The PDK used here is IHP SG13G2 with a modified .lib file: the timing, capacitance and power values were changed, while the .lef, .gds and wire RC files are unchanged. All results below are for the modified .lib, and differ from what the original PDK gives.

===== src/rtl/mul_hilo_unit.sv =====
// mul_hilo_unit: iterative shift-add multiplier / multiply-accumulate unit
// that executes MULT, MULTU, MUL, MADD and MSUB and owns the HI/LO registers.
// Operands are reduced to magnitudes and the product sign is applied in the
// one-cycle FIXUP step, so the CALC loop is a plain unsigned shift-add.
// Optional feature macro: HILO_WRITE_EN adds HiWe/LoWe (mthi/mtlo) write ports.
module mul_hilo_unit #(
  parameter int WIDTH          = 32,
  parameter int BITS_PER_CYCLE = 1
) (
  input  logic             Clk,
  input  logic             Rst,
  input  logic             Start,
  input  logic [4:0]       ALUControl,
`ifdef HILO_WRITE_EN
  input  logic             HiWe,
  input  logic             LoWe,
`endif
  input  logic [WIDTH-1:0] A,
  input  logic [WIDTH-1:0] B,
  output logic             Busy,
  output logic             Done,
  output logic [WIDTH-1:0] MulResult,
  output logic [WIDTH-1:0] Hi,
  output logic [WIDTH-1:0] Lo
);

  localparam logic [4:0] OP_MULT  = 5'b00011;
  localparam logic [4:0] OP_MULTU = 5'b00100;
  localparam logic [4:0] OP_MUL   = 5'b10011;
  localparam logic [4:0] OP_MADD  = 5'b10100;
  localparam logic [4:0] OP_MSUB  = 5'b10101;

  localparam int N     = WIDTH / BITS_PER_CYCLE;
  localparam int CNT_W = $clog2(N + 1);
  localparam int PW    = 2 * WIDTH;

  typedef enum logic [1:0] {
    IDLE  = 2'd0,
    CALC  = 2'd1,
    FIXUP = 2'd2
  } state_t;

  state_t             state, state_nxt;
  logic [CNT_W-1:0]   cnt;
  logic [4:0]         op;
  logic               neg;
  logic               accept;
  logic               signed_op;
  logic               sign_in;

  logic [PW-1:0]      acc;
  logic [PW-1:0]      mcand;
  logic [WIDTH-1:0]   mplier;
  logic [PW-1:0]      prod;
  logic [PW-1:0]      hilo_cur;

  // Recognise the multi-cycle multiply codes; everything else belongs to the ALU.
  function automatic logic is_mul_op(input logic [4:0] code);
    return (code == OP_MULT) || (code == OP_MULTU) || (code == OP_MUL) ||
           (code == OP_MADD) || (code == OP_MSUB);
  endfunction

  // Magnitude of an operand; -2^(WIDTH-1) maps to 2^(WIDTH-1), still fits unsigned.
  function automatic logic [WIDTH-1:0] magnitude(input logic [WIDTH-1:0] v,
                                                 input logic             is_signed);
    logic signed [WIDTH-1:0] sv;
    sv = v;
    if (is_signed && (sv < 0))
      return -v;
    else
      return v;
  endfunction

  // Sum of the multiplicand copies selected by the current multiplier bits.
  function automatic logic [PW-1:0] partial_sum(input logic [PW-1:0]             mc,
                                                input logic [BITS_PER_CYCLE-1:0] bits);
    logic [PW-1:0] s;
    s = '0;
    for (int i = 0; i < BITS_PER_CYCLE; i++)
      if (bits[i])
        s = s + (mc << i);
    return s;
  endfunction

  assign signed_op = (ALUControl != OP_MULTU);
  assign sign_in   = signed_op & (A[WIDTH-1] ^ B[WIDTH-1]);
  assign accept    = (state == IDLE) && Start && is_mul_op(ALUControl);
  assign Busy      = (state != IDLE);
  assign hilo_cur  = {Hi, Lo};

  // Signed product presented to the FIXUP write-back.
  always_comb begin
    prod = acc;
    if (neg)
      prod = -acc;
  end

  // Next-state logic: IDLE -> CALC (N cycles) -> FIXUP -> IDLE.
  always_comb begin
    state_nxt = state;
    case (state)
      IDLE:    if (accept) state_nxt = CALC;
      CALC:    if (cnt == '0) state_nxt = FIXUP;
      FIXUP:   state_nxt = IDLE;
      default: state_nxt = IDLE;
    endcase
  end

  // Control registers: state, iteration counter, latched opcode and sign, Done pulse.
  always_ff @(posedge Clk or negedge Rst) begin
    if (!Rst) begin
      state <= IDLE;
      cnt   <= '0;
      op    <= '0;
      neg   <= 1'b0;
      Done  <= 1'b0;
    end else begin
      state <= state_nxt;
      Done  <= (state == FIXUP);
      if (accept) begin
        op  <= ALUControl;
        neg <= sign_in;
        cnt <= CNT_W'(N - 1);
      end else if (state == CALC) begin
        cnt <= cnt - 1'b1;
      end
    end
  end

  // Shift-add datapath: load magnitudes on accept, retire BITS_PER_CYCLE bits per CALC cycle.
  always_ff @(posedge Clk) begin
    if (accept) begin
      acc    <= '0;
      mcand  <= {{WIDTH{1'b0}}, magnitude(A, signed_op)};
      mplier <= magnitude(B, signed_op);
    end else if (state == CALC) begin
      acc    <= acc + partial_sum(mcand, mplier[BITS_PER_CYCLE-1:0]);
      mcand  <= mcand << BITS_PER_CYCLE;
      mplier <= mplier >> BITS_PER_CYCLE;
    end
  end

  // Architectural HI/LO and MUL result; written in FIXUP (or by mthi/mtlo while idle).
  always_ff @(posedge Clk or negedge Rst) begin
    if (!Rst) begin
      Hi        <= '0;
      Lo        <= '0;
      MulResult <= '0;
    end else if (state == FIXUP) begin
      case (op)
        OP_MULT, OP_MULTU: {Hi, Lo} <= prod;
        OP_MADD:           {Hi, Lo} <= hilo_cur + prod;
        OP_MSUB:           {Hi, Lo} <= hilo_cur - prod;
        OP_MUL:            MulResult <= prod[WIDTH-1:0];
        default:           ;
      endcase
    end
`ifdef HILO_WRITE_EN
    else if (state == IDLE) begin
      if (HiWe) Hi <= A;
      if (LoWe) Lo <= A;
    end
`endif
  end

endmodule


===== config.mk =====
export PLATFORM = ihp-sg13g2
export DESIGN_NAME = mul_hilo_unit
export DESIGN_NICKNAME = d
export VERILOG_FILES = /design/src/rtl/mul_hilo_unit.sv
export SDC_FILE = /design/constraint.sdc
export NUM_CORES = 1
export LEC_CHECK = 0
export BUFFER_PORTS_ARGS = -buffer_cell sg13g2_buf_4
export CORE_MARGIN = 25
export CORE_UTILIZATION = 40
export DETAILED_ROUTE_END_ITERATION = 12
export LIB_FILES = /design/modified/sg13g2_stdcell_typ_1p20V_25C.lib
export PLACE_DENSITY = 0.66
export SLEW_MARGIN = 20
export SYNTH_ARGS = -nofsm -noshare
export SYNTH_HDL_FRONTEND = slang
export SYNTH_SLANG_ARGS = --single-unit

===== constraint.sdc =====
create_clock -name Clk -period 5 [get_ports Clk]
set_clock_uncertainty 0.15 [all_clocks]
set_input_delay 0.75 -clock Clk [delete_from_list [all_inputs] [get_ports Clk]]
set_output_delay 0.75 -clock Clk [all_outputs]
set_load 0.1 [all_outputs]

===== ihp-sg13g2_excerpts/config.mk =====
# Some lines of ihp-sg13g2/config.mk
# The design's config.mk overrides what is set with ?=.
export DONT_USE_CELLS += \
sg13g2_lgcp_1 \
sg13g2_sighold \
sg13g2_slgcp_1 \
sg13g2_dfrbp_2
export MIN_ROUTING_LAYER    ?= Metal2
export MAX_ROUTING_LAYER    ?= Metal5

===== ihp-sg13g2_excerpts/tech.lef =====
# Some lines of ihp-sg13g2/lef/sg13g2_tech.lef
LAYER Metal2
  TYPE ROUTING ;
  DIRECTION VERTICAL ;
  PITCH 0.48 ;
  WIDTH 0.20 ;
END Metal2
LAYER Metal3
  TYPE ROUTING ;
  DIRECTION HORIZONTAL ;
  PITCH 0.42 ;
  WIDTH 0.20 ;
END Metal3
LAYER Metal4
  TYPE ROUTING ;
  DIRECTION VERTICAL ;
  PITCH 0.48 ;
  WIDTH 0.20 ;
END Metal4
LAYER Metal5
  TYPE ROUTING ;
  DIRECTION HORIZONTAL ;
  PITCH 0.42 ;
  WIDTH 0.20 ;
END Metal5
# Some lines of ihp-sg13g2/lef/sg13g2_stdcell.lef
SITE CoreSite
  CLASS CORE ;
  SIZE 0.48 BY 3.78 ;
END CoreSite

===== ihp-sg13g2_excerpts/setRC.tcl =====
# Some lines of ihp-sg13g2/setRC.tcl
# Resistance in kohm and capacitance in pF, per um of wire. Final timing uses extracted values instead.
set_layer_rc -layer Metal2 -resistance 2.53519E-03 -capacitance 1.69121E-04
set_layer_rc -layer Metal3 -resistance 1.54329E-03 -capacitance 1.82832E-04
set_layer_rc -layer Metal4 -resistance 6.31424E-04 -capacitance 1.66454E-04
set_layer_rc -layer Metal5 -resistance 6.84051E-04 -capacitance 8.57431E-05
set_wire_rc -signal -resistance 2.07259E-03 -capacitance 1.73072E-04
set_wire_rc -clock -resistance 2.48603E-03 -capacitance 1.44812E-04

===== ihp-sg13g2_excerpts/modified/cells.lib =====
/* Modified .lib (not the original IHP SG13G2 values) */
/* An excerpt, not the whole library; the values are the modified ones that the flow read. It holds,
   for a selection of cell families, the type with the most instances after synthesis of run 1. It
   also covers part of the worst setup path after layout of run 1. Delay tables are given for some
   arcs of that path, cut to the rows and columns near its slews and loads. The other tables are
   samples, cut to their first index points. Other cells, attributes and tables are omitted. */
/* /design/modified/sg13g2_stdcell_typ_1p20V_25C.lib (modified) */
library (sg13g2_stdcell_typ_1p20V_25C) {
  delay_model : table_lookup;
  capacitive_load_unit (1,pf);
  leakage_power_unit : "1pW";
  time_unit : "1ns";
  voltage_unit : "1V";
  nom_voltage : 1.2;
  power_lut_template (POWER_7x7ds1) {
    variable_1 : input_transition_time;
    variable_2 : total_output_net_capacitance;
  }
  lu_table_template (TIMING_DELAY_7x7ds1) {
    variable_1 : input_net_transition;
    variable_2 : total_output_net_capacitance;
  }
  power_lut_template (passive_POWER_7x1ds1) {
    variable_1 : input_transition_time;
  }
  cell (sg13g2_a21oi_1) {
    area : 9.072;
    cell_leakage_power : 77.8444;
    pin (Y) {
      direction : "output";
      function : "!((A1*A2)+B1)";
      max_capacitance : 0.3;
    }
    pin (A1) {
      direction : "input";
      capacitance : 0.00349615;
    }
    pin (A2) {
      direction : "input";
      capacitance : 0.00353741;
    }
    pin (B1) {
      direction : "input";
      capacitance : 0.00333882;
    }
  }
  cell (sg13g2_a21oi_2) {
    area : 14.5152;
    pin (Y) {
      direction : "output";
      function : "!((A1*A2)+B1)";
      max_capacitance : 0.6;
      timing () {
        related_pin : "A1";
        timing_sense : negative_unate;
        timing_type : combinational;
        cell_fall (TIMING_DELAY_7x7ds1) {
          index_1 ("0.0186, 0.0966");
          index_2 ("0.001, 0.0468, 0.078");
          values ( \
            "0.0317632, 0.117594, 0.174086", \
            "0.056077, 0.154581, 0.211479" \
          );
        }
      }
    }
    pin (A1) {
      direction : "input";
      capacitance : 0.00674313;
    }
    pin (A2) {
      direction : "input";
      capacitance : 0.00705312;
    }
    pin (B1) {
      direction : "input";
      capacitance : 0.00654253;
    }
  }
  cell (sg13g2_and2_1) {
    area : 9.072;
    cell_leakage_power : 50.9157;
    pin (X) {
      direction : "output";
      function : "(A*B)";
      max_capacitance : 0.3;
      timing () {
        related_pin : "A";
        timing_sense : positive_unate;
        timing_type : combinational;
        cell_rise (TIMING_DELAY_7x7ds1) {
          index_1 ("0.0186, 0.0966");
          index_2 ("0.001, 0.0234, 0.039");
          values ( \
            "0.0590048, 0.120223, 0.159119", \
            "0.0876536, 0.149738, 0.188566" \
          );
        }
      }
    }
    pin (A) {
      direction : "input";
      capacitance : 0.00287309;
    }
    pin (B) {
      direction : "input";
      capacitance : 0.00286582;
    }
  }
  cell (sg13g2_buf_1) {
    area : 7.2576;
    cell_leakage_power : 48.5395;
    pin (X) {
      direction : "output";
      function : "A";
      max_capacitance : 0.3;
      timing () {
        related_pin : "A";
        timing_sense : positive_unate;
        timing_type : combinational;
        cell_fall (TIMING_DELAY_7x7ds1) {
          index_1 ("0.0186, 0.0966");
          index_2 ("0.039, 0.0648");
          values ( \
            "0.105653, 0.148124", \
            "0.131043, 0.173548" \
          );
        }
      }
    }
    pin (A) {
      direction : "input";
      capacitance : 0.00262553;
    }
  }
  cell (sg13g2_dfrbpq_1) {
    area : 48.9888;
    cell_leakage_power : 234.837;
    pin (Q) {
      direction : "output";
      function : "IQ";
      max_capacitance : 0.3;
      timing () {
        related_pin : "CLK";
        timing_sense : non_unate;
        timing_type : rising_edge;
        cell_fall (TIMING_DELAY_7x7ds1) {
          index_1 ("0.0186, 0.0966, 0.174");
          index_2 ("0.0234, 0.039, 0.0648");
          values ( \
            "0.161021, 0.187673, 0.231661", \
            "0.190077, 0.216834, 0.2608", \
            "0.209522, 0.236251, 0.280202" \
          );
        }
      }
    }
    pin (CLK) {
      direction : "input";
      capacitance : 0.00249271;
      internal_power () {
        rise_power (passive_POWER_7x1ds1) {
          index_1 ("0.0186, 0.0966");
          values ( \
            "0.00950025, 0.00916803" \
          );
        }
      }
    }
    pin (D) {
      direction : "input";
      capacitance : 0.00127766;
    }
    pin (RESET_B) {
      direction : "input";
      capacitance : 0.00457799;
    }
    ff (IQ,IQN) {
      clear : "RESET_B'";
      clocked_on : "CLK";
      next_state : "D";
    }
  }
  cell (sg13g2_inv_1) {
    area : 5.4432;
    cell_leakage_power : 22.6812;
    pin (Y) {
      direction : "output";
      function : "!(A)";
      max_capacitance : 0.3;
      timing () {
        related_pin : "A";
        timing_sense : negative_unate;
        timing_type : combinational;
        cell_rise (TIMING_DELAY_7x7ds1) {
          index_1 ("0.0186, 0.0966");
          index_2 ("0.001, 0.0234");
          values ( \
            "0.0164518, 0.0679175", \
            "0.0318667, 0.101903" \
          );
        }
      }
    }
    pin (A) {
      direction : "input";
      capacitance : 0.00318287;
    }
  }
  cell (sg13g2_mux2_1) {
    area : 18.144;
    cell_leakage_power : 177.364;
    pin (X) {
      direction : "output";
      function : "(!S*A0)+(S*A1)";
      max_capacitance : 0.3;
      timing () {
        related_pin : "A0";
        timing_sense : positive_unate;
        timing_type : combinational;
        cell_rise (TIMING_DELAY_7x7ds1) {
          index_1 ("0.0186, 0.0966");
          index_2 ("0.001, 0.0234, 0.039");
          values ( \
            "0.055989, 0.106037, 0.137495", \
            "0.081157, 0.13144, 0.162967" \
          );
        }
      }
    }
    pin (A0) {
      direction : "input";
      capacitance : 0.00269713;
    }
    pin (A1) {
      direction : "input";
      capacitance : 0.00279807;
    }
    pin (S) {
      direction : "input";
      capacitance : 0.0048988;
    }
  }
  cell (sg13g2_nand2_1) {
    area : 7.2576;
    cell_leakage_power : 30.8733;
    pin (Y) {
      direction : "output";
      function : "!(A*B)";
      max_capacitance : 0.3;
      internal_power () {
        related_pin : "B";
        rise_power (POWER_7x7ds1) {
          index_1 ("0.0186, 0.0966, 0.174");
          index_2 ("0.001, 0.0234, 0.039");
          values ( \
            "0.00172634, 0.00185691, 0.00183506", \
            "0.00159133, 0.00173643, 0.00174103", \
            "0.00169429, 0.00168186, 0.0017147" \
          );
        }
      }
    }
    pin (A) {
      direction : "input";
      capacitance : 0.00294365;
    }
    pin (B) {
      direction : "input";
      capacitance : 0.00303768;
    }
  }
  cell (sg13g2_nand3_1) {
    area : 9.072;
    pin (Y) {
      direction : "output";
      function : "!(A*B*C)";
      max_capacitance : 0.3;
      timing () {
        related_pin : "C";
        timing_sense : negative_unate;
        timing_type : combinational;
        cell_fall (TIMING_DELAY_7x7ds1) {
          index_1 ("0.0966, 0.174, 0.3294");
          index_2 ("0.001, 0.0234");
          values ( \
            "0.0878665, 0.237189", \
            "0.105882, 0.265194", \
            "0.130644, 0.313155" \
          );
        }
      }
    }
    pin (A) {
      direction : "input";
      capacitance : 0.00293737;
    }
    pin (B) {
      direction : "input";
      capacitance : 0.00306968;
    }
    pin (C) {
      direction : "input";
      capacitance : 0.00303875;
    }
  }
  cell (sg13g2_nor2_1) {
    area : 7.2576;
    cell_leakage_power : 53.9003;
    pin (Y) {
      direction : "output";
      function : "!(A+B)";
      max_capacitance : 0.3;
      timing () {
        related_pin : "A";
        timing_sense : negative_unate;
        timing_type : combinational;
        cell_rise (TIMING_DELAY_7x7ds1) {
          index_1 ("0.0186, 0.0966, 0.174");
          index_2 ("0.001, 0.0234");
          values ( \
            "0.0318804, 0.131417", \
            "0.0498641, 0.15507", \
            "0.0596357, 0.175709" \
          );
        }
      }
    }
    pin (A) {
      direction : "input";
      capacitance : 0.00374004;
    }
    pin (B) {
      direction : "input";
      capacitance : 0.00359044;
    }
  }
  cell (sg13g2_o21ai_1) {
    area : 9.072;
    cell_leakage_power : 58.2544;
    pin (Y) {
      direction : "output";
      function : "!((A1+A2)*B1)";
      max_capacitance : 0.3;
      timing () {
        related_pin : "A1";
        timing_sense : negative_unate;
        timing_type : combinational;
        cell_fall (TIMING_DELAY_7x7ds1) {
          index_1 ("0.0966, 0.174, 0.3294");
          index_2 ("0.001, 0.0234");
          values ( \
            "0.0497843, 0.120057", \
            "0.0611225, 0.140283", \
            "0.0757996, 0.173093" \
          );
        }
      }
      internal_power () {
        related_pin : "B1";
        rise_power (POWER_7x7ds1) {
          index_1 ("0.0186, 0.0966, 0.174");
          index_2 ("0.001, 0.0234");
          values ( \
            "0.000966638, 0.00125977", \
            "0.000879099, 0.00112505", \
            "0.000963732, 0.00104248" \
          );
        }
      }
    }
    pin (A1) {
      direction : "input";
      capacitance : 0.00364127;
    }
    pin (A2) {
      direction : "input";
      capacitance : 0.00360785;
    }
    pin (B1) {
      direction : "input";
      capacitance : 0.0034664;
    }
  }
  cell (sg13g2_or2_1) {
    area : 9.072;
    cell_leakage_power : 72.3838;
    pin (X) {
      direction : "output";
      function : "(A+B)";
      max_capacitance : 0.3;
    }
    pin (A) {
      direction : "input";
      capacitance : 0.00288844;
    }
    pin (B) {
      direction : "input";
      capacitance : 0.00268763;
    }
  }
  cell (sg13g2_or4_1) {
    area : 14.5152;
    pin (X) {
      direction : "output";
      function : "(A+B+C+D)";
      max_capacitance : 0.3;
      timing () {
        related_pin : "C";
        timing_sense : positive_unate;
        timing_type : combinational;
        cell_fall (TIMING_DELAY_7x7ds1) {
          index_1 ("0.0966, 0.174");
          index_2 ("0.001, 0.0234, 0.039");
          values ( \
            "0.145817, 0.212149, 0.243784", \
            "0.162056, 0.229036, 0.26071" \
          );
        }
      }
    }
    pin (A) {
      direction : "input";
      capacitance : 0.00302778;
    }
    pin (B) {
      direction : "input";
      capacitance : 0.00292167;
    }
    pin (C) {
      direction : "input";
      capacitance : 0.00288334;
    }
    pin (D) {
      direction : "input";
      capacitance : 0.00278728;
    }
  }
  cell (sg13g2_tiehi) {
    area : 7.2576;
    cell_leakage_power : 31.3557;
    pin (L_HI) {
      direction : "output";
      function : "1";
    }
  }
  cell (sg13g2_xnor2_1) {
    area : 14.5152;
    cell_leakage_power : 93.4882;
    pin (Y) {
      direction : "output";
      function : "!(A^B)";
      max_capacitance : 0.3;
      timing () {
        related_pin : "B";
        timing_sense : non_unate;
        timing_type : combinational;
        cell_rise (TIMING_DELAY_7x7ds1) {
          index_1 ("0.174, 0.3294");
          index_2 ("0.0234, 0.039");
          values ( \
            "0.177853, 0.242663", \
            "0.220454, 0.291246" \
          );
        }
      }
    }
    pin (A) {
      direction : "input";
      capacitance : 0.00612775;
    }
    pin (B) {
      direction : "input";
      capacitance : 0.00554626;
    }
  }
}

Results with the modified .lib:
### Yosys cells after proc, flatten, opt, wreduce, memory -nomap -nowiden

Cells that the tools add are included.

| word-level totals | value |
|---|---|
| register bits after elaboration | 271 |
| bits of input ports | 72 |
| word-level logic and storage cells | 72 |

| cells by class | value |
|---|---|
| add/sub/neg operators | 7 |
| order comparisons | 2 |
| equal/unequal tests | 15 |
| mux-type cells | 17 |
| bitwise gates (word level) | 2 |
| reductions and logical operators | 17 |

Operator list:

| operator | number |
|---|---|
| two-way mux 64 bit | 4 |
| two-way mux 32 bit | 6 |
| one-hot mux 32 bit (3 select lines) | 2 |
| adder 64 bit | 2 |
| less-than comparator 32 x 1 -> 1 bit, second input constant | 2 |
| negator 32 bit | 2 |
| negator 64 bit | 1 |
| subtractor 64 bit | 1 |
| equality test 5 bit, second input constant | 6 |
| two-way mux 6 bit | 2 |
| equality test 5 x 2 -> 1 bit, second input constant | 2 |
| equality test 5 x 3 -> 1 bit, second input constant | 2 |
| logical NOT 6 bit | 1 |
| AND reduction 2 bit | 3 |
| subtractor 6 x 1 -> 6 bit, second input constant | 1 |
| != test 5 x 3 -> 1 bit, second input constant | 1 |
| logical AND 1 bit | 4 |
| logical OR 1 bit | 4 |
| two-way mux 2 bit | 2 |
| != test 2 bit, second input constant | 2 |
| one-hot mux 2 bit (2 select lines) | 1 |
| nonzero test 2 bit | 2 |
| nonzero test 3 bit | 1 |
| equality test 2 x 1 -> 1 bit, second input constant | 1 |
| other kinds (5) | 5 |

### Longest topological paths before layout

Gate-level depths: netlist of run 1.

| depth | value |
|---|---|
| word-level depth | 8 |
| mapped depth | 41 |

### Least setup slack after synthesis of run 1

No wires, ideal clock.

| timing path | value |
|---|---|
| path kind | flip-flop to flip-flop |
| start | register acc[0] |
| end | register Hi[30] |
| setup time | 0.092 ns |
| arrival | 3.457 ns |
| data required time | 4.758 ns |
| slack | 1.300 ns |
| stages on the path, launching flop included | 41 |
| path buffers | 9 |
| period minus slack after synthesis | 3.700 ns |
| cell sequence | dfrbpq_1 > buf_16 > nor4_1 > buf_4 > and4_1 > buf_4 > and4_1 > buf_8 > nand4_1 > buf_2 > nand2b_1 > buf_4 > o21ai_1 > xnor2_1 > buf_4 > and2_1 > or2_1 > nand2b_1 > (+5 left out) > nand2_1 > a21o_1 > a21oi_1 > nand4_1 > buf_2 > nor2_2 > a22oi_1 > a221oi_1 > nand3b_1 > a221oi_1 > a21oi_1 > a221oi_1 > nor2_1 > a221oi_1 > nor3_1 > xnor2_1 > or4_1 > nand3_1 |

| on the way | value |
|---|---|
| longest elaborated chain between the ends | 4 |

Ends and longest elaborated chain:

| what | line | text |
|---|---|---|
| start, declared | 51 | `logic [PW-1:0] acc;` |
| start signal, assigned | 137 | `acc <= acc + partial_sum(mcand, mplier[BITS_PER_CYCLE-1:0]);` |
| negator 64 bit | 95 | `prod = -acc;` |
| two-way mux 64 bit (*) | 94 | `if (neg)` |
| subtractor 64 bit / adder 64 bit (equally long branches) | 153, 152 |  |
| one-hot mux 32 bit (3 select lines) (*) | 150 | `case (op)` |
| end signal, assigned | 151 | `OP_MULT, OP_MULTU: {Hi, Lo} <= prod;` |
| end signal, assigned | 152 | `OP_MADD: {Hi, Lo} <= hilo_cur + prod;` |
| end signal, assigned | 153 | `OP_MSUB: {Hi, Lo} <= hilo_cur - prod;` |
| end, declared | 23 | `output logic [WIDTH-1:0] Hi,` |

Mark *: on every way between the ends. The rest lies on a longest branch, timed or not.
A chain may end at the register's enable or synchronous reset.

### Worst setup path after layout of run 1

| timing path | value |
|---|---|
| start | register acc[2] |
| end | register Hi[29] |

Same word-level chain as after synthesis.

### The excerpt's cells in the synthesized netlist of run 1

Instances and area:

| library cell | number | total area (um^2) |
|---|---|---|
| o21ai_1 | 684 | 6205.2 |
| nand2_1 | 523 | 3795.7 |
| nor2_1 | 459 | 3331.2 |
| buf_1 | 448 | 3251.4 |
| a21oi_1 | 380 | 3447.4 |
| dfrbpq_1 | 271 | 13276.0 |
| xnor2_1 | 227 | 3295.0 |
| inv_1 | 222 | 1208.4 |
| nand3_1 | 202 | 1832.5 |
| mux2_1 | 131 | 2376.9 |
| and2_1 | 59 | 535.2 |
| or2_1 | 54 | 489.9 |
| or4_1 | 17 | 246.8 |
| a21oi_2 | 7 | 101.6 |
| tiehi | 1 | 7.3 |
| other types (24) | 1066 | 12269.4 |
| all cells | 4751 | 55669.8 |

### Worst setup path after layout of run 1, arc by arc

With extracted wires. A load is pins plus wire; the timer also models wire resistance, so a delay can differ from the table's value at that load.

| start of the path | value |
|---|---|
| path kind | flip-flop to flip-flop |
| clock arrival at the launching flip-flop | 0.2070 ns |

Arcs:

| library cell | timing arc | edges | input wire delay (ns) | slew at the input (ns) | output load (pF) | arc delay (ns) |
|---|---|---|---|---|---|---|
| dfrbpq_1 | CLK->Q | rise->fall | 0.0000 | 0.0171 | 0.0333 | 0.1772 |
| buf_1 | A->X | fall->fall | 0.0002 | 0.0828 | 0.0454 | 0.1363 |
| or4_1 | C->X | fall->fall | 0.0003 | 0.1077 | 0.0186 | 0.2001 |
| o21ai_1 | A1->Y | fall->rise | 0.0003 | 0.0720 | 0.0274 | 0.1856 |
| xnor2_1 | B->Y | rise->rise | 0.0008 | 0.2003 | 0.0390 | 0.2503 |
| a22oi_1 | B1->Y | rise->fall | 0.0003 | 0.2467 | 0.0044 | 0.0980 |
| a22oi_1 | B2->Y | fall->rise | 0.0000 | 0.0712 | 0.0140 | 0.1296 |
| nand2_1 | B->Y | rise->fall | 0.0001 | 0.1331 | 0.0048 | 0.0908 |
| a221oi_1 | B2->Y | fall->rise | 0.0000 | 0.0604 | 0.0223 | 0.2754 |
| o21ai_1 | A1->Y | rise->fall | 0.0006 | 0.2925 | 0.0078 | 0.1003 |
| a221oi_1 | B1->Y | fall->rise | 0.0001 | 0.0635 | 0.0168 | 0.2234 |
| nand2_1 | B->Y | rise->fall | 0.0003 | 0.2350 | 0.0048 | 0.1106 |
| (+10 left out) | n/a | n/a | n/a | n/a | n/a | n/a |
| a21oi_2 | A2->Y | rise->fall | 0.0002 | 0.1101 | 0.0081 | 0.0780 |
| o21ai_1 | A2->Y | fall->rise | 0.0000 | 0.0451 | 0.0149 | 0.1138 |
| a22oi_1 | A2->Y | rise->fall | 0.0001 | 0.1199 | 0.0106 | 0.1145 |
| o21ai_1 | A2->Y | fall->rise | 0.0001 | 0.1066 | 0.0085 | 0.0993 |
| a22oi_1 | B1->Y | rise->fall | 0.0001 | 0.0845 | 0.0108 | 0.0934 |
| o21ai_1 | A2->Y | fall->rise | 0.0001 | 0.1017 | 0.0265 | 0.1874 |
| a21oi_2 | A2->Y | rise->fall | 0.0003 | 0.1945 | 0.0042 | 0.0868 |
| o21ai_1 | A1->Y | fall->rise | 0.0000 | 0.0464 | 0.0114 | 0.1024 |
| nand3_1 | C->Y | rise->fall | 0.0001 | 0.0978 | 0.0085 | 0.1380 |
| nand3_1 | B->Y | fall->rise | 0.0001 | 0.1095 | 0.0080 | 0.0903 |
| a21oi_2 | A1->Y | rise->fall | 0.0000 | 0.0669 | 0.0030 | 0.0510 |
| nand2b_1 | A_N->Y | fall->fall | 0.0000 | 0.0426 | 0.0044 | 0.0924 |

| at the end point | value |
|---|---|
| arrival | 4.5554 ns |
| data required time | 4.9668 ns |
| slack | 0.4114 ns |

Results with the modified .lib:
==> impl_metrics.tcl, run 1 <==
set metrics [dict create \
    status "finished, final reports clean" \
    gp_congestion 0.514 \
    fin_cells 4989 \
    yosys.cell_count.top_type "o21ai_1" \
    holdCritPathClass "register to register" \
    synth_seq_cells 271 \
    tritoncts.num_buffers 43 \
    nets 5056 \
    clk_latency_ns 0.21 \
    seq_area_frac_synth 0.238 \
    cp-start-kind "register" \
    drt_wl_total_um 130000 \
    path_max_fanout 8 \
    cts_resized 0 \
    ios 170 \
    slowest_delay_ns 0.28 \
    hold_slack_ns 0.0602 \
    vias_per_cell 6.48 \
    grt_pass1_wl_um 204000 \
    worst_pin_slew_ns 0.580 \
    syn_area_mm2 0.0557 \
    rows 98 \
    clock.fmax_mhz 218 \
    fp.dieArea_mm2 0.179 \
    power.static_leakage_nw 2730 \
    yosys.area.top_type_share 0.238 \
    ir_drop_uv 5740 \
    firstDrtPassIters 5 \
    clock_path_buffers 3 \
    hold_violations 0 \
    die_h_um 423 \
    routedWlPerCell_um 26.2 \
    die_x_um 423 \
    finalCritPeriodShare 0.918 \
    clkPwrFrac 0.154 \
    htreeDepth 3 \
    route.detailed.drc 0 \
    utilization 0.434 \
    synthDistinctLibCells 39 \
    path_class "register to register" \
    power_density_mw_per_mm2 178 \
    p_sw_frac 0.484 \
    synth_ff_type "dfrbpq_1" \
    seqPwrFrac 0.325 \
    synth_top_area_cell "dfrbpq_1" \
    antenna_found_initial 0 \
    fin_setup_tns_ns 0 \
    grt_max_degree 9 \
    clockRootBuffer "buf_16" \
    avgSynthCellArea_um2 11.7 \
    post-route-min-period_ns 4.59 \
    coreArea_mm2 0.138 \
    arrival_ns 4.56 \
    slew_headroom 0.769 \
    num_vias 32300 \
    taps 0 \
    antenna_cells 0 \
    slew_violations 0 \
    netlist_instances 4751 \
    grt_pass1_vias 31800 \
    drv_fanout 0 \
    power.internal_mw 5.49 \
    ant_nets 0 \
    start_util 0.404 \
    dp_hpwl_um 106000 \
    drive_gt1_frac 0.0501 \
    cts_tree "done" \
    portBuffers 169 \
    grt_overflow_total 0 \
    cpMostUsedCell "o21ai_1" \
    rsz0062_at_grt "false" \
    cts_setup_buffers 0 \
    setup_violations 0 \
    ys.warnings.count 1 \
    drt_iter0_drc 1847 \
    syn_to_final_growth_pct 7.54 \
    cts_sinks 271 \
    placedCellCount 4939 \
    synth.area.top_cells "dfrbpq_1 24%, o21ai_1 11%, nand2_1 6.8%" \
    cts_hold_buf 0 \
    worst-endpoint-required_ns 4.97 \
    synth_common_cells "684 x o21ai_1, 523 x nand2_1, 459 x nor2_1" \
    path_clk_slew_ns 0.02 \
    maxCapViolCount 0 \
    p_switching_mw 5.15 \
    worst_path_max_delay_cell "a221oi_1" \
    cp-end-kind "register" \
    p_comb_frac 0.521 \
    grtUsageTotal 0.0927 \
]
sequential cells by signal, indices dropped and copies added (netlist names):
name       count
MulResult     32
mplier        32
acc           64
op             5
Hi            32
state          2
Done           1
cnt            6
neg            1
mcand         64
Lo            32
path summary, 6_finish.rpt:
path | from | end | slack (ns) | depth (start not counted)
worst min-delay path | cnt[5]$_DFFE_PN0P_ | state[1]$_DFFE_PN0P_ | 0.06 | 1
max in group asynchronous | Rst | MulResult[8]$_DFFE_PN0P_ | 3.36 | 6
min in group asynchronous | Rst | Hi[25]$_DFFE_PN0P_ | 0.54 | 1
worst min register to register | cnt[5]$_DFFE_PN0P_ | state[1]$_DFFE_PN0P_ | 0.06 | 1
worst max register to register | acc[2]$_SDFFE_PP0P_ | Hi[29]$_DFFE_PN0P_ | 0.41 | 33
worst max-delay path | acc[2]$_SDFFE_PP0P_ | Hi[29]$_DFFE_PN0P_ | 0.41 | 33
worst max-delay path, delay by kind of cell (launching register included):
kind,cells,cell delay [ns]
simple gates,7,0.78
compound gates,24,2.99
xor+xnor,1,0.25
buf+inv,1,0.14
flops,1,0.18
metrics by stage:
step | setup WS (ns) | power, mW | instance area (um2)
global placement | 0.551 | 8.78 | 57600
detailed placement | 0.471 | 8.87 | 57600
global route | 0.0129 | 11.4 | 59900
CTS | 0.470 | 10.6 | 59900
floorplan | 1.30 | 7.78 | 56800
finish | 0.411 | 10.6 | 59900
cell type report:
| type | instances | area (um2) |
|---|---|---|
| fillers | 8861 | 78100 |
| multi-input cells | 3666 | 36300 |
| flip-flops and latches | 271 | 13300 |
| repair buffers | 615 | 5690 |
| clock buffers | 50 | 2230 |
| inverters | 227 | 1250 |
| tie cells | 160 | 1160 |
placed cells by master (no fill, tap or decap), types with 3 or more instances in the layout:
cell type / instances
o21ai_1: 684
nand2_1: 523
nor2_1: 459
buf_1: 447
a21oi_1: 380
dfrbpq_1: 271
xnor2_1: 227
inv_1: 222
nand3_1: 202
a22oi_1: 182
buf_4: 169
tiehi: 160
nor3_1: 134
mux2_1: 131
xor2_1: 103
nand2b_1: 101
a21o_1: 84
a221oi_1: 79
and2_1: 59
or2_1: 54
buf_16: 49
nor2b_1: 48
nand4_1: 44
nor4_1: 37
or3_1: 29
nand3b_1: 29
and3_1: 19
or4_1: 17
and4_1: 14
nor3_2: 7
a21oi_2: 7
nand2_2: 5
nor2_2: 4
inv_2: 4
nor4_2: 3
power by group through the flow:
stage | Combinational (mW) | Clock [mW] | Sequential, mW
after floorplan | 4.63 | 0 | 3.15
after global placement | 5.32 | 0 | 3.45
after detailed placement | 5.40 | 0 | 3.47
after CTS | 5.43 | 1.67 | 3.45
after global routing | 6.15 | 1.76 | 3.51
final | 5.54 | 1.64 | 3.45
logic make-up (layout without fill, tap and decap cells):
logic type | count (synthesis) | after routing | synth area share
flip-flops | 271 | 271 | 0.238
buffers and inverters | 813 | 892 | 0.110
XOR/XNOR | 330 | 330 | 0.0860
AO/OA/AOI/OAI | 1417 | 1417 | 0.251
other | 1 | 160 | 0.000130
AND/OR/NAND/NOR | 1788 | 1788 | 0.272
multiplexers | 131 | 131 | 0.0427
layer usage:
metal	share of wire	global-route usage	wire length, um
Metal5	0.00083	0	108
Metal4	0.035	0.000749	4620
Metal3	0.52	0.173	67200
Metal2	0.45	0.198	58500
(Power assumes the default switching activity.)
==> run 2, diff against run 1 <==
BUFFER_PORTS_ARGS = -buffer_cell sg13g2_buf_2   (was -buffer_cell sg13g2_buf_4)
SKIP_LAST_GASP = 1   (was default)
Results with the modified .lib:
==> impl_metrics.tcl, run 2 (synthesis gave the netlist of run 1 again) <==
set metrics [dict create \
    nets 5076 \
    top_regs "acc: 64 flops, mcand: 64 flops" \
    gp_congestion 0.518 \
    slew_headroom 0.718 \
    num_vias 32200 \
    path_class "register to register" \
    worst_pin_slew_ns 0.707 \
    final_common_cell "o21ai_1" \
    finalCritPeriodShare 0.930 \
    use_metal2 0.196 \
    path_max_fanout 8 \
    grt_overflow_total 0 \
    antenna_cells 0 \
    setup_violations 0 \
    rows 98 \
    route.detailed.drc 0 \
    cts_hold_buf 0 \
    grt_max_degree 9 \
    routedWlPerCell_um 25.8 \
    design_area_mm2 0.0591 \
    slowest_delay_ns 0.32 \
    grt_pass1_vias 31300 \
    placedCellCount 4942 \
    hold_slack_ns 0.0609 \
    ant_nets 0 \
    drive_gt1_frac 0.0511 \
    die_x_um 423 \
    die_h_um 423 \
    cts_tree "done" \
    rsz0062_at_grt "true" \
    tritoncts.num_buffers 43 \
    holdPathEnd "state[1]$_DFFE_PN0P_" \
    worst_slack_ns 0.352 \
    grt_pass1_wl_um 201000 \
    antenna_found_initial 0 \
    dpl_cell_area_mm2 0.0567 \
    path_clk_slew_ns 0.02 \
    status "finished, final reports clean" \
    start_util 0.404 \
    total_power_mw 10.7 \
    power.static_leakage_nw 2740 \
    grt_busiest_layer "Metal2" \
    maxCapViolCount 0 \
    r2r_slack_ns 0.35 \
    hold_violations 0 \
    r2r_start "neg$_DFFE_PN0P_" \
    clockRootBuffer "buf_16" \
    holdCritPathClass "register to register" \
    fin_cells 5009 \
    pre_cts_slack_ns 0.214 \
    holdPathStages 1 \
    drv_fanout 0 \
    slew_violations 0 \
    firstDrtPassIters 5 \
    coreArea_mm2 0.138 \
    power_density_mw_per_mm2 181 \
    post-route-min-period_ns 4.65 \
    syn_to_final_growth_pct 6.21 \
    clock_path_buffers 3 \
    cpMostUsedCell "a221oi_1" \
    cp-start-kind "register" \
    fin_setup_tns_ns 0 \
    r2r_cells 34 \
    grt_use_metal3 0.170 \
    arrival_ns 4.61 \
    dp_hpwl_um 105000 \
    worst_path_max_delay_cell "a221oi_1" \
    grtUsagemetal4 0.00136 \
    clock.fmax_mhz 215 \
    ios 170 \
    taps 0 \
    cts_sinks 271 \
    drt_wl_total_um 129000 \
    final_cell_mix "684 x o21ai_1, 523 x nand2_1, 462 x buf_1, 459 x nor2_1, 380 x a21oi_1" \
    cp-end-kind "register" \
    r2r_end "Hi[30]$_DFFE_PN0P_" \
    vias_per_cell 6.43 \
    ir_drop_uv 6290 \
    htreeDepth 3 \
    utilization 0.429 \
    fp.dieArea_mm2 0.179 \
    clk_latency_ns 0.21 \
    portBuffers 169 \
    worst-endpoint-required_ns 4.97 \
    hold_start "cnt[5]$_DFFE_PN0P_" \
    drt_iter0_drc 1960 \
    grtUsageTotal 0.0912 \
]
==> run 2: cell types whose count changed in the layout (fill, tap and decap cells not counted), sizes merged <==
cell,change
buf,+20
==> run 2: report_power, final <==
part	internal [mW]	switching [mW]
logic	1.56	4.03
registers	3.06	0.372
clock network	0.887	0.765
==> run 2: what timing repair did <==
action	CTS	global route
resized for setup	0	1
endpoints found under the setup margin	0	5
setup buffers	0	17
==> run 2: worst max path at each step <==
| stage | from | end |
|---|---|---|
| 2_1_floorplan | acc[0]$_SDFFE_PP0P_ | Hi[30]$_DFFE_PN0P_ |
| 6_report | neg$_DFFE_PN0P_ | Hi[30]$_DFFE_PN0P_ |
| 4_1_cts | acc[1]$_SDFFE_PP0P_ | Hi[30]$_DFFE_PN0P_ |
| 5_1_grt | acc[8]$_SDFFE_PP0P_ | Hi[30]$_DFFE_PN0P_ |
| 3_5_place_dp | acc[1]$_SDFFE_PP0P_ | Hi[30]$_DFFE_PN0P_ |
| 3_3_place_gp | acc[1]$_SDFFE_PP0P_ | Hi[30]$_DFFE_PN0P_ |
==> run 2: worst max-delay path, delay by kind of cell, from the launching register on <==
family,cells,cell delay (ns)
xor gates and xnor gates,1,0.07
AOI/OAI and AO/OA,13,1.73
and+or+nand+nor,17,2.01
DFF,1,0.25
buffers and inverters,3,0.33
==> run 2: routing by layer <==
metal   wire length [um]  vias up
Metal5               242        -
Metal2             58700    14700
Metal3             65600      795
Metal4              4700       30
Metal1                 -    16700
==> run 2: area by class of cell <==
class / instances / area, um2
multi-input combinational: 3666 / 36300
fill: 8953 / 78800
tie: 160 / 1160
sequential: 271 / 13300
timing repair buffer: 635 / 4940
inverter: 227 / 1250
clock buffer: 50 / 2230
